## src/rtl/updown_counter_n.sv

```systemverilog
// ---------------------------------------------------------------------------
// updown_counter_n
//   Parametrised synchronous up/down counter with a count range of
//   0..MODULUS-1. The counter either wraps or saturates at the bounds, clamps
//   parallel-load data into range, and flags a wrap or saturate event on the
//   edge that produced it. An active-low ripple-carry output lets several
//   instances be chained into one wide counter: the rco_ of one stage drives
//   the ct_ of the next stage.
//
// Parameters
//   WIDTH    : counter width in bits (2..16)
//   MODULUS  : number of count states (2..2^WIDTH)
//   SATURATE : 0 = wrap at the bounds, 1 = hold at the bound
//
// Ports
//   cp    in   clock, rising edge
//   cr_   in   asynchronous active-low clear of q and m
//   ld_   in   synchronous active-low parallel load (overrides counting)
//   ct_   in   active-low count enable / cascade input
//   u_    in   direction, 1 = up, 0 = down
//   d     in   parallel load data, clamped to MODULUS-1
//   q     out  registered count value
//   m     out  registered wrap/saturate flag for the last count edge
//   tc    out  combinational terminal count for the current direction
//   rco_  out  combinational active-low ripple carry, low only in cp-low phase
// ---------------------------------------------------------------------------

// Checker holding the run-time properties of the counter.
module updown_counter_n_chk #(
    parameter int WIDTH   = 4,
    parameter int MODULUS = 16
) (
    input logic             cp,
    input logic             cr_,
    input logic             ct_,
    input logic             rco_,
    input logic [WIDTH-1:0] q
);
    localparam logic [WIDTH-1:0] MAX_C = WIDTH'(MODULUS - 1);

    // The count must never leave the legal range 0..MAX.
    a_q_range: assert property (@(posedge cp) disable iff (!cr_) (q <= MAX_C));

    // A disabled stage must never pass a carry on to the next stage.
    always_comb begin
        a_rco_gated: assert (!(ct_ && !rco_));
    end
endmodule

module updown_counter_n #(
    parameter int WIDTH    = 4,
    parameter int MODULUS  = 16,
    parameter int SATURATE = 0
) (
    input  logic             cp,
    input  logic             cr_,
    input  logic             ld_,
    input  logic             ct_,
    input  logic             u_,
    input  logic [WIDTH-1:0] d,
    output logic [WIDTH-1:0] q,
    output logic             m,
    output logic             tc,
    output logic             rco_
);
    localparam logic [WIDTH-1:0] MAX_C  = WIDTH'(MODULUS - 1);
    localparam logic [WIDTH-1:0] ZERO_C = {WIDTH{1'b0}};
    localparam logic [WIDTH-1:0] ONE_C  = {{(WIDTH-1){1'b0}}, 1'b1};
    localparam bit               SAT_C  = (SATURATE != 0);

    // Value taken when counting past a bound: hold in saturate mode,
    // otherwise jump to the opposite bound.
    localparam logic [WIDTH-1:0] UP_LIMIT_NEXT_C = SAT_C ? MAX_C : ZERO_C;
    localparam logic [WIDTH-1:0] DN_LIMIT_NEXT_C = SAT_C ? ZERO_C : MAX_C;

    logic [WIDTH-1:0] q_r;
    logic             m_r;
    logic [WIDTH-1:0] q_next_s;
    logic             m_next_s;
    logic             at_max_s;
    logic             at_zero_s;
    logic             tc_s;

    // Out-of-range load data is clamped so q can never hold a value above MAX.
    function automatic logic [WIDTH-1:0] clamp_load(input logic [WIDTH-1:0] v);
        logic [WIDTH-1:0] r;
        if (v > MAX_C) begin
            r = MAX_C;
        end else begin
            r = v;
        end
        return r;
    endfunction

    assign at_max_s  = (q_r == MAX_C);
    assign at_zero_s = (q_r == ZERO_C);

    // Next-state selection: load beats count, count beats idle.
    always_comb begin
        q_next_s = q_r;
        m_next_s = m_r;
        if (!ld_) begin
            q_next_s = clamp_load(d);
            m_next_s = 1'b0;
        end else if (!ct_) begin
            if (u_) begin
                if (at_max_s) begin
                    q_next_s = UP_LIMIT_NEXT_C;
                    m_next_s = 1'b1;
                end else begin
                    q_next_s = q_r + ONE_C;
                    m_next_s = 1'b0;
                end
            end else begin
                if (at_zero_s) begin
                    q_next_s = DN_LIMIT_NEXT_C;
                    m_next_s = 1'b1;
                end else begin
                    q_next_s = q_r - ONE_C;
                    m_next_s = 1'b0;
                end
            end
        end else begin
            // Idle: m keeps its last value until the next load or count edge.
            q_next_s = q_r;
            m_next_s = m_r;
        end
    end

    // Count and flag registers with asynchronous clear.
    always_ff @(posedge cp or negedge cr_) begin
        if (!cr_) begin
            q_r <= ZERO_C;
            m_r <= 1'b0;
        end else begin
            q_r <= q_next_s;
            m_r <= m_next_s;
        end
    end

    // Terminal count follows u_ combinationally so a direction change is
    // visible to the next stage before the following edge.
    assign tc_s = (u_ & at_max_s) | (~u_ & at_zero_s);

    assign q    = q_r;
    assign m    = m_r;
    assign tc   = tc_s;
    // Carry is confined to the cp-low half so the next stage sees a clean
    // enable that is released as cp rises.
    assign rco_ = ~(tc_s & ~ct_ & ~cp);

    updown_counter_n_chk #(
        .WIDTH   (WIDTH),
        .MODULUS (MODULUS)
    ) u_chk (
        .cp   (cp),
        .cr_  (cr_),
        .ct_  (ct_),
        .rco_ (rco_),
        .q    (q_r)
    );
endmodule

```

## config.mk

```make
export PLATFORM = ihp-sg13g2
export DESIGN_NAME = updown_counter_n
export DESIGN_NICKNAME = d
export VERILOG_FILES = /design/src/rtl/updown_counter_n.sv
export SDC_FILE = /design/constraint.sdc
export NUM_CORES = 1
export LEC_CHECK = 0
export BUFFER_PORTS_ARGS = -buffer_cell sg13g2_buf_2
export CAP_MARGIN = 30
export CORE_AREA = 20 20 83 86
export CTS_BUF_LIST = sg13g2_buf_8
export CTS_CLUSTER_DIAMETER = 40
export DETAILED_ROUTE_END_ITERATION = 6
export DIE_AREA = 0 0 103 106
export PLACE_DENSITY_LB_ADDON = 0.08
export SKIP_CTS_REPAIR_TIMING = 1
export SLEW_MARGIN = 25
export SYNTH_ARGS = -nofsm -noshare
export SYNTH_HDL_FRONTEND = slang
export SYNTH_HIERARCHICAL = 1
export SYNTH_SLANG_ARGS = --single-unit
```

## constraint.sdc

```tcl
create_clock -name cp -period 0.8 [get_ports cp]
set_input_delay 0.2 -clock cp [delete_from_list [all_inputs] [get_ports cp]]
set_output_delay 0.2 -clock cp [all_outputs]
set_load 0.05 [all_outputs]
```

==> flow_summary.yaml, run 1 <==
sta:
  drv_fanout: 0
  layout_setup_ws_ps: -213
  final_max_slew_viol_count: 0
  setup_viol: 5
  post-route-period-util_pct: 127
  skew_ps: 2.17
  rsz0062_at_grt: "yes"
  setup_tns_ps: -459
  fmax_ghz: 0.987
  finalHoldViolations: 0
  worstMarginPinSlew_ps: 118
  fin_crit_ps: 1010
  slew-limit-headroom_pct: 95.3
setup_path:
  worstPathCellList: "and4_1 > mux2_2 > nand3_1 > buf_4"
  required_ps: 600
  crit_fanout: 4
  slowest_stage: "dfrbpq_2"
  crit_type: "reg -> out"
  cp.arrival_ps: 810
  end_kind: "primary output"
  critical_path.top_delay_family: "simple AND/OR/NAND/NOR gates"
  path_buf_inv: 1
  cp-start-kind: "flip-flop"
  slowest_delay_ps: 200
synth:
  synthSimpleGateAreaFrac_pct: 20.8
  synth_comb_area_leader: "simple AND/OR/NAND/NOR gates"
  synthXorXnorAreaFrac_pct: 13.7
  ys_ff_latch: 5
  synth.avg_cell_area_sq_um: 17.1
  ys_seq_area_share_pct: 46.1
  syn-num-nets: 40
  syn_inst: 31
  synth_compound_area_share_pct: 10.2
  synth_warnings: 3
  synth.area.mux_share_pct: 7.17
  synth.distinct_cells: 13
  syn-cell-area_sq_um: 532
drt:
  vias: 306
  wl_metal2_um: 653
  routed_wl_mm: 1.37
  wire_per_inst_um: 22.9
  first_iter_violations: 5
  wl_metal4_um: 0
  drc: 0
  vias_per_cell: 5.10
  drtAntennaViolNets: 0
  first_pass_iters: 2
  wl_metal3_um: 718
clock_tree:
  clockBufferDepth: 2
  numCtsBuffers: 3
  h-tree-depth: 1
  cts_tree: "built"
  clockRootBuffer: "buf_8"
  clk_latency_ps: 120
  clk_pin_slew_ps: 20
placement:
  dpl_worst_slack_ps: -195
  post-place-cells: 54
  dp_hpwl_mm: 1.16
  place_congestion: 0.498
  port_buffers: 15
cells_and_area:
  diodes: 0
  layout_commonest_cell: "buf_2"
  drive_above_1_share_pct: 41.7
  final_cells: 60
  fillers: 278
  syn_to_final_growth_pct: 62.8
  nets: 70
  fin_util_pct: 22.9
  final_cell_mix: "buf_2 (13), buf_1 (8), nor2_1 (6)"
floorplanning:
  well_tap_count: 0
  pin_count: 16
  fp-row-count: 16
  core_area_sq_mm: 0.00377
  die-area_sq_mm: 0.0109
  die_w_um: 103
  dieHeight_um: 106
  initial_core_util_pct: 14.1
outcome:
  violations: "setup timing"
  status: "complete, but fails checks"
run:
  cap_violations: 0
grt:
  grt_pass1_vias: 338
  grt_util_all_layers_pct: 1.98
  grt_pass1_wl_mm: 2.11
  antenna_found_initial: 0
  grt-ovfl-total: 0
  grt_max_degree: 9
pwr:
  pwr_density_cell_mw_per_mm2: 1170
  ir_drop_uv: 6270
  p_leak_nw: 186
hold_path:
  min_path_type: "in -> reg"
layout make-up:
type	count	area, sq um	area share [%]
clock buffers	4	85.3	9.85
clock inverters	2	10.9	1.26
inverters	1	5.44	0.629
multi-input cells	24	276	31.9
flip-flops and latches	5	250	28.9
repair buffers	24	238	27.5
worst min-delay path, stage by stage:
cell,delay (ps)
buf_2,50
nor2_1,30
a21oi_1,30
metrics by stage:
step                      power [W]  hold slack, ps  instance area [sq um]
final                       0.00102             254                    865
after global routing        0.00107             273                    865
after CTS                  0.000997             251                    809
after detailed placement   0.000623             313                    733
after global placement     0.000628             318                    733
after floorplan            0.000534             272                    537
flip-flops by register name (all words and copies together) (netlist names):
signal / count
m: 1
q: 4
final timing paths:
| kind | startpoint | end | slack (ps) | cells after the start |
|---|---|---|---|---|
| max in group asynchronous | cr_ | q[2] | 490 | 1 |
| worst max register to register | q[0] | q[2] | -40 | 5 |
| min in group asynchronous | cr_ | q[3] | 290 | 1 |
| worst min register to register | m | m | 320 | 2 |
| worst max-delay path | q[2] | rco_ | -210 | 4 |
| worst min-delay path | d[3] | q[3] | 250 | 3 |
synthesized netlist by cell type:
cell | count | share of area (%)
nand3_1 | 2 | 3.4
and4_1 | 1 | 2.7
or3_1 | 1 | 2.4
mux2_1 | 1 | 3.4
nor4_2 | 1 | 4.1
mux2_2 | 1 | 3.8
xor2_1 | 2 | 5.5
nor2_1 | 6 | 8.2
inv_1 | 2 | 2.0
o21ai_1 | 2 | 3.4
dfrbpq_1 | 5 | 46
a21oi_1 | 4 | 6.8
xnor2_1 | 3 | 8.2
power breakdown:
part           switching [W]  internal, W  total (W)
sequential         0.0000161     0.000377   0.000393
combinational       0.000128     0.000107   0.000235
clock               0.000103     0.000286   0.000388
per-layer routing:
layer | share of wire, % | GRT usage (%)
Metal2 | 48 | 4.32
Metal3 | 52 | 3.69
Metal4 | 0 | 0
Metal5 | 0 | 0
kinds of logic after synthesis:
logic type / Yosys count
AND/OR/NAND/NOR: 11
multiplexers: 2
XOR/XNOR: 5
buffers and inverters: 2
flip-flops: 5
AO/OA/AOI/OAI: 6
Note: power is estimated with default switching activity, not from simulation.
==> run 2, diff against run 1 <==
--- a/config.mk
+++ b/config.mk
@@ -6,13 +6,13 @@
 export NUM_CORES = 1
 export LEC_CHECK = 0
 export BUFFER_PORTS_ARGS = -buffer_cell sg13g2_buf_2
-export CAP_MARGIN = 30
+export CAP_MARGIN = 20
 export CORE_AREA = 20 20 83 86
 export CTS_BUF_LIST = sg13g2_buf_8
 export CTS_CLUSTER_DIAMETER = 40
 export DETAILED_ROUTE_END_ITERATION = 6
 export DIE_AREA = 0 0 103 106
-export PLACE_DENSITY_LB_ADDON = 0.08
+export PLACE_DENSITY = 0.41
 export SKIP_CTS_REPAIR_TIMING = 1
 export SLEW_MARGIN = 25
 export SYNTH_ARGS = -nofsm -noshare
==> constraint.sdc (replaced) <==
create_clock -name cp -period 0.8 [get_ports cp]
set_input_delay 0.2 -clock cp [delete_from_list [all_inputs] [get_ports cp]]
set_output_delay 0.2 -clock cp [all_outputs]
set_load 0.02 [all_outputs]
==> run 2 against run 1 <==
The flow still finishes with violations (setup timing). Sequential share of layout area shrank 1.8 points. Register-to-register slack lost 20 ps. First-iteration DRC count shrank 40%. Largest power group is now clock. Wire length shrank 1.3%. Via count shrank 3.9%. Highest routed layer unchanged. Worst setup slack lost 5.9 ps. Flip-flop and latch count is the same. Sequential power grew 1%. Critical path depth grew 2. Hold slack lost 87 ps. Clock power grew 70%.
==> flow_summary.yaml, run 2 (synthesized netlist as in run 1, its figures left out) <==
cells_and_area:
  final_cells: 62
  fin_util_pct: 24.7
  syn_to_final_growth_pct: 75.1
  final_cell_mix: "buf_2 (16), buf_1 (8), nor2_1 (6)"
  layout_commonest_cell: "buf_2"
  fillers: 279
  largest_reg_flops: 4
  drive_above_1_share_pct: 48.4
  regMostFlops: "q"
  stdcell_area_sq_um: 931
  nets: 72
  diodes: 0
drt:
  vias: 294
  vias_per_cell: 4.74
  drc: 0
  first_iter_violations: 3
  first_pass_iters: 2
  drtAntennaViolNets: 0
  wire_per_inst_um: 21.8
  routed_wl_mm: 1.35
pwr:
  clkPwrFrac_pct: 52.8
  pwr_density_cell_mw_per_mm2: 1340
  p_leak_nw: 183
  ir_drop_uv: 5350
  comb_power_share_pct: 15.5
  seqPwrFrac_pct: 31.8
  netSwitchingFraction_pct: 19.8
  p_switching_w: 0.000247
  p_int_w: 0.00100
floorplanning:
  well_tap_count: 0
  die-area_sq_mm: 0.0109
  initial_core_util_pct: 14.1
  dieHeight_um: 106
  pin_count: 16
  fp-row-count: 16
  die_w_um: 103
  core_area_sq_mm: 0.00377
grt:
  grt_max_degree: 9
  grt-ovfl-total: 0
  grt_pass1_vias: 321
  grt_util_all_layers_pct: 1.84
  antenna_found_initial: 0
  grt_pass1_wl_mm: 2.04
sta:
  rsz0062_at_grt: "yes"
  setup_tns_ps: -440
  finalHoldViolations: 0
  layout_setup_ws_ps: -219
  holdWs_ps: 167
  worstMarginPinSlew_ps: 116
  final_max_slew_viol_count: 0
  skew_ps: 93.8
  drv_fanout: 0
  setup_viol: 4
  slew-limit-headroom_pct: 95.4
outcome:
  status: "complete, but fails checks"
  violations: "setup timing"
hold_path:
  min_path_type: "in -> reg"
clock_tree:
  clk_pin_slew_ps: 20
  clk_latency_ps: 200
  clockBufferDepth: 2
  clockRootBuffer: "buf_8"
  numCtsBuffers: 3
  h-tree-depth: 1
  cts_tree: "built"
setup_path:
  end_kind: "primary output"
  cp-start-kind: "clock port"
  required_ps: 600
  crit_type: "clk -> out"
  crit_fanout: 4
  cp.arrival_ps: 820
run:
  cap_violations: 0
placement:
  post-place-cells: 54
  place_congestion: 0.486
  place_area_sq_um: 735
  dp_hpwl_mm: 1.15
  port_buffers: 15
-- run 2: cell count changes in the layout (fill, tap and decap cells not counted) --
cell,before,now
inv_1,3,1
buf_8,5,3
dfrbpq_2,3,4
inv_2,0,1
buf_2,13,16
buf_4,2,1
buf_16,0,2
dfrbpq_1,2,1
inv_4,0,1
-- run 2: cell type report --
class                   instances  area, sq um  area share [%]
flip-flops and latches          5          252            27.1
inverters                       1         7.26           0.780
multi-input cells              24          276            29.6
clock inverters                 2         16.3            1.75
clock buffers                   5          138            14.8
repair buffers                 25          241            25.9
-- run 2: through the flow --
step | total power (W) | setup WS (ps)
final | 0.00125 | -219
after global routing | 0.00130 | -274
after CTS | 0.000960 | -222
after detailed placement | 0.000582 | -147
after global placement | 0.000582 | -145
after floorplan | 0.000493 | -146
-- run 2: worst paths after layout --
check	startpoint	endpoint	slack [ps]	cells past startpoint
hold / removal	d[3]	q[3]	170	3
hold reg to reg	m	m	320	2
setup / recovery	cp	rco_	-220	6
max in group asynchronous	cr_	q[1]	480	1
setup reg to reg	q[1]	q[2]	-60	6
min in group asynchronous	cr_	q[3]	210	1
-- run 2: critical path, cell delays in order --
cell and delay (ps):
buf_16 60, buf_4 70, buf_16 70, inv_4 20, nand3_1 80, buf_2 120
-- run 2: metal layers --
layer / up-vias / global-route usage (%) / routed length [um]
Metal1: 174 / - / -
Metal2: 120 / 4.87 / 747
Metal3: 0 / 2.80 / 607
Metal4: 0 / 0 / 0
Metal5: - / 0 / 0
-- run 2: power groups by stage --
| stage | sequential, W | clock [W] | combinational, W |
|---|---|---|---|
| final | 0.000397 | 0.000659 | 0.000193 |
| after global routing | 0.000400 | 0.000683 | 0.000216 |
| after CTS | 0.000396 | 0.000392 | 0.000172 |
| after detailed placement | 0.000398 | 0.0000138 | 0.000171 |
| after global placement | 0.000398 | 0.0000138 | 0.000170 |
| after floorplan | 0.000422 | 0.0000122 | 0.0000587 |
==> run 3, diff against run 2 <==
--- a/config.mk
+++ b/config.mk
@@ -8,7 +8,7 @@
 export BUFFER_PORTS_ARGS = -buffer_cell sg13g2_buf_2
 export CAP_MARGIN = 20
 export CORE_AREA = 20 20 83 86
-export CTS_BUF_LIST = sg13g2_buf_8
+export CTS_BUF_LIST = sg13g2_buf_16
 export CTS_CLUSTER_DIAMETER = 40
 export DETAILED_ROUTE_END_ITERATION = 6
 export DIE_AREA = 0 0 103 106
==> run 3 against run 2 <==
Synthesized cell count unchanged. Synthesized area unchanged. The run now fails in global routing.
==> flow_summary.yaml, run 3 <==
outcome:
  status: "stopped before the end"
  stop_stage: "global routing"
  stop_error: "[ERROR GRT-0232] Routing congestion too high. Check the congestion heatmap in the GUI."
synth:
  synth_top_area_cell: "dfrbpq_1"
  synth_top_area_share_pct: 46.1
  synth_warnings: 3
  ys_dominant_reg_cell: "dfrbpq_1"
  syn-cell-area_sq_um: 532
  ys_seq_area_share_pct: 46.1
  synth.distinct_cells: 13
  syn-num-nets: 40
  ys_top_cells_by_count: "nor2_1 (6), dfrbpq_1 (5), a21oi_1 (4), xnor2_1 (3)"
  ys_ff_latch: 5
  yosys-top-cells-area: "dfrbpq_1 (46%), nor2_1 (8.2%), xnor2_1 (8.2%)"
  synth.avg_cell_area_sq_um: 17.1
  yosysMostFrequentCell: "nor2_1"
  syn_inst: 31
grt:
  grt_util_all_layers_pct: 633
  grt-ovfl-total: 65500
  grt_max_degree: 9
placement:
  place_congestion: 0.486
  post-place-cells: 54
  dp_hpwl_mm: 1.15
  port_buffers: 15
clock_tree:
  numCtsBuffers: 3
  clockBufferDepth: 2
  h-tree-depth: 1
  clockRootBuffer: "buf_16"
floorplanning:
  initial_core_util_pct: 14.1
  pin_count: 16
  dieHeight_um: 106
  fp-row-count: 16
  die_w_um: 103
-- run 3: cell counts after synthesis --
No cell type changed its count.
-- run 3: metrics by stage --
stage / worst slack, ps / hold slack [ps] / instance area (sq um) / utilization, % / TNS [ps]
3_5_place_dp: -147 / 319 / 735 / 19.5 / -490
3_3_place_gp: -145 / 316 / 735 / 19.5 / -507
2_1_floorplan: -146 / 272 / 537 / - / -146
4_1_cts: -221 / 252 / 876 / 23.2 / -410
-- run 3: cells by family after synthesis --
group	Yosys count	synth area share [%]
and+or+nand+nor	11	20.8
AOI/OAI and AO/OA	6	10.2
xor gates and xnor gates	5	13.7
DFF	5	46.1
muxes	2	7.17
buffers and inverters	2	2.05
-- run 3: routing by layer --
layer,overflow,global-route usage [%]
Metal3,0,3.16
Metal2,65500,3020
Metal4,0,0.138
Metal5,0,0
==> run 4, diff against run 3 <==
--- a/config.mk
+++ b/config.mk
@@ -7,12 +7,10 @@
 export LEC_CHECK = 0
 export BUFFER_PORTS_ARGS = -buffer_cell sg13g2_buf_2
 export CAP_MARGIN = 20
-export CORE_AREA = 20 20 83 86
-export CTS_BUF_LIST = sg13g2_buf_16
-export CTS_CLUSTER_DIAMETER = 40
+export CORE_AREA = 20 20 111 114
 export DETAILED_ROUTE_END_ITERATION = 6
-export DIE_AREA = 0 0 103 106
-export PLACE_DENSITY = 0.41
+export DIE_AREA = 0 0 131 134
+export PLACE_DENSITY_LB_ADDON = 0.15
 export SKIP_CTS_REPAIR_TIMING = 1
 export SLEW_MARGIN = 25
 export SYNTH_ARGS = -nofsm -noshare
==> constraint.sdc (replaced) <==
create_clock -name cp -period 1 [get_ports cp]
set_input_delay 0.25 -clock cp [delete_from_list [all_inputs] [get_ports cp]]
set_output_delay 0.25 -clock cp [all_outputs]
set_load 0.02 [all_outputs]
==> run 4 against run 3 <==
The flow now finishes, with violations (setup timing).
==> flow_summary.yaml, run 4 (synthesized netlist as in run 1, its figures left out) <==
drt:
  first_pass_iters: 2
  vias_per_cell: 4.88
  drtAntennaViolNets: 0
  first_iter_violations: 1
  wire_per_inst_um: 27.5
  drc: 0
  routed_wl_mm: 1.57
  vias: 278
setup_path:
  crit_fanout: 4
  crit_type: "clk -> out"
  r2r_cells: 5
  worstPathCellList: "buf_4 > buf_4 > inv_1 > nand3_1 > buf_2"
  cp-start-kind: "clock port"
  path_buf_inv: 4
  cp.arrival_ps: 880
  crit_path_frequent_cell: "buf_4"
  slowest_stage: "buf_2"
  critical_path.top_delay_family: "buffers and inverters"
  path_depth: 5
  end_kind: "primary output"
  required_ps: 750
  r2r_start: "q[0]"
  slowest_delay_ps: 120
  startpoint: "cp"
pwr:
  pwr_density_cell_mw_per_mm2: 822
  p_leak_nw: 465
  ir_drop_uv: 6040
floorplanning:
  initial_core_util_pct: 6.46
  well_tap_count: 0
  fp-row-count: 24
  die_w_um: 131
  core_area_sq_mm: 0.00823
  die-area_sq_mm: 0.0176
  pin_count: 16
  dieHeight_um: 134
placement:
  place_congestion: 0.479
  dp_hpwl_mm: 1.37
  post-place-cells: 51
  port_buffers: 15
hold_path:
  holdPathStages: 3
  min_path_type: "in -> reg"
  min_from: "d[3]"
cells_and_area:
  syn_to_final_growth_pct: 45.7
  regMostFlops: "q"
  drive_above_1_share_pct: 40.4
  diodes: 0
  largest_reg_flops: 4
  final_cell_mix: "buf_2 (15), buf_1 (8), nor2_1 (6)"
  final_cells: 57
  nets: 67
  layout_commonest_cell: "buf_2"
sta:
  final_max_slew_viol_count: 0
  setup_tns_ps: -142
  skew_ps: 3.19
  setup_viol: 3
  rsz0062_at_grt: "yes"
  drv_fanout: 0
  worstMarginPinSlew_ps: 122
  finalHoldViolations: 0
  slew-limit-headroom_pct: 95.1
  layout_setup_ws_ps: -134
clock_tree:
  clockBufferDepth: 2
  numCtsBuffers: 3
  h-tree-depth: 1
  clk_pin_slew_ps: 30
  clockRootBuffer: "buf_4"
  clk_latency_ps: 160
  cts_tree: "built"
outcome:
  status: "complete, but fails checks"
  violations: "setup timing"
grt:
  grt_pass1_wl_mm: 2.30
  grt_max_degree: 9
  antenna_found_initial: 0
  grt_pass1_vias: 299
  grt-ovfl-total: 0
  grt_util_all_layers_pct: 1.37
run:
  cap_violations: 0
==> run 4: worst reg2reg max path: stages, from the launching register on <==
cell and delay, ps:
dfrbpq_2 190, buf_1 120, or3_1 160, a21oi_1 100
xnor2_1 110, a21oi_1 70
==> run 4: worst paths after layout <==
kind                         to  slack [ps]
max                        rco_        -130
min                        q[3]         270
max reg2reg                q[2]         140
min reg2reg                   m         320
max in group asynchronous  q[3]         670
min in group asynchronous  q[2]         310
==> run 4: per-stage QoR <==
step	utilization, %	hold WS, ps	instance area, sq um	power, W	worst slack [ps]
2_1_floorplan	-	322	537	0.000394	-0.407
3_3_place_gp	8.62	321	709	0.000460	-14.7
3_5_place_dp	8.62	318	709	0.000458	-24.0
4_1_cts	9.24	265	760	0.000643	-134
5_1_grt	9.41	265	775	0.000675	-174
6_report	9.41	266	775	0.000637	-134
==> run 4: cell type report <==
class / count / area [sq um]
Inverter: 1 / 5.44
Sequential cell: 5 / 250
Fill cell: 636 / 7460
Timing Repair Buffer: 21 / 178
Clock inverter: 1 / 5.44
Clock buffer: 5 / 59.9
Multi-Input combinational cell: 24 / 276
==> run 4: report_power, final <==
| group | switching, W | total [W] | internal, W |
|---|---|---|---|
| combinational | 0.0000666 | 0.000129 | 0.0000628 |
| clock | 0.0000668 | 0.000192 | 0.000125 |
| sequential | 0.0000138 | 0.000315 | 0.000301 |
==> run 4: metal layers <==
layer | vias up | global-route usage (%) | wire length (um)
Metal5 | - | 0 | 0
Metal2 | 113 | 2.97 | 799
Metal1 | 165 | - | -
Metal3 | 0 | 2.56 | 766
Metal4 | 0 | 0 | 0
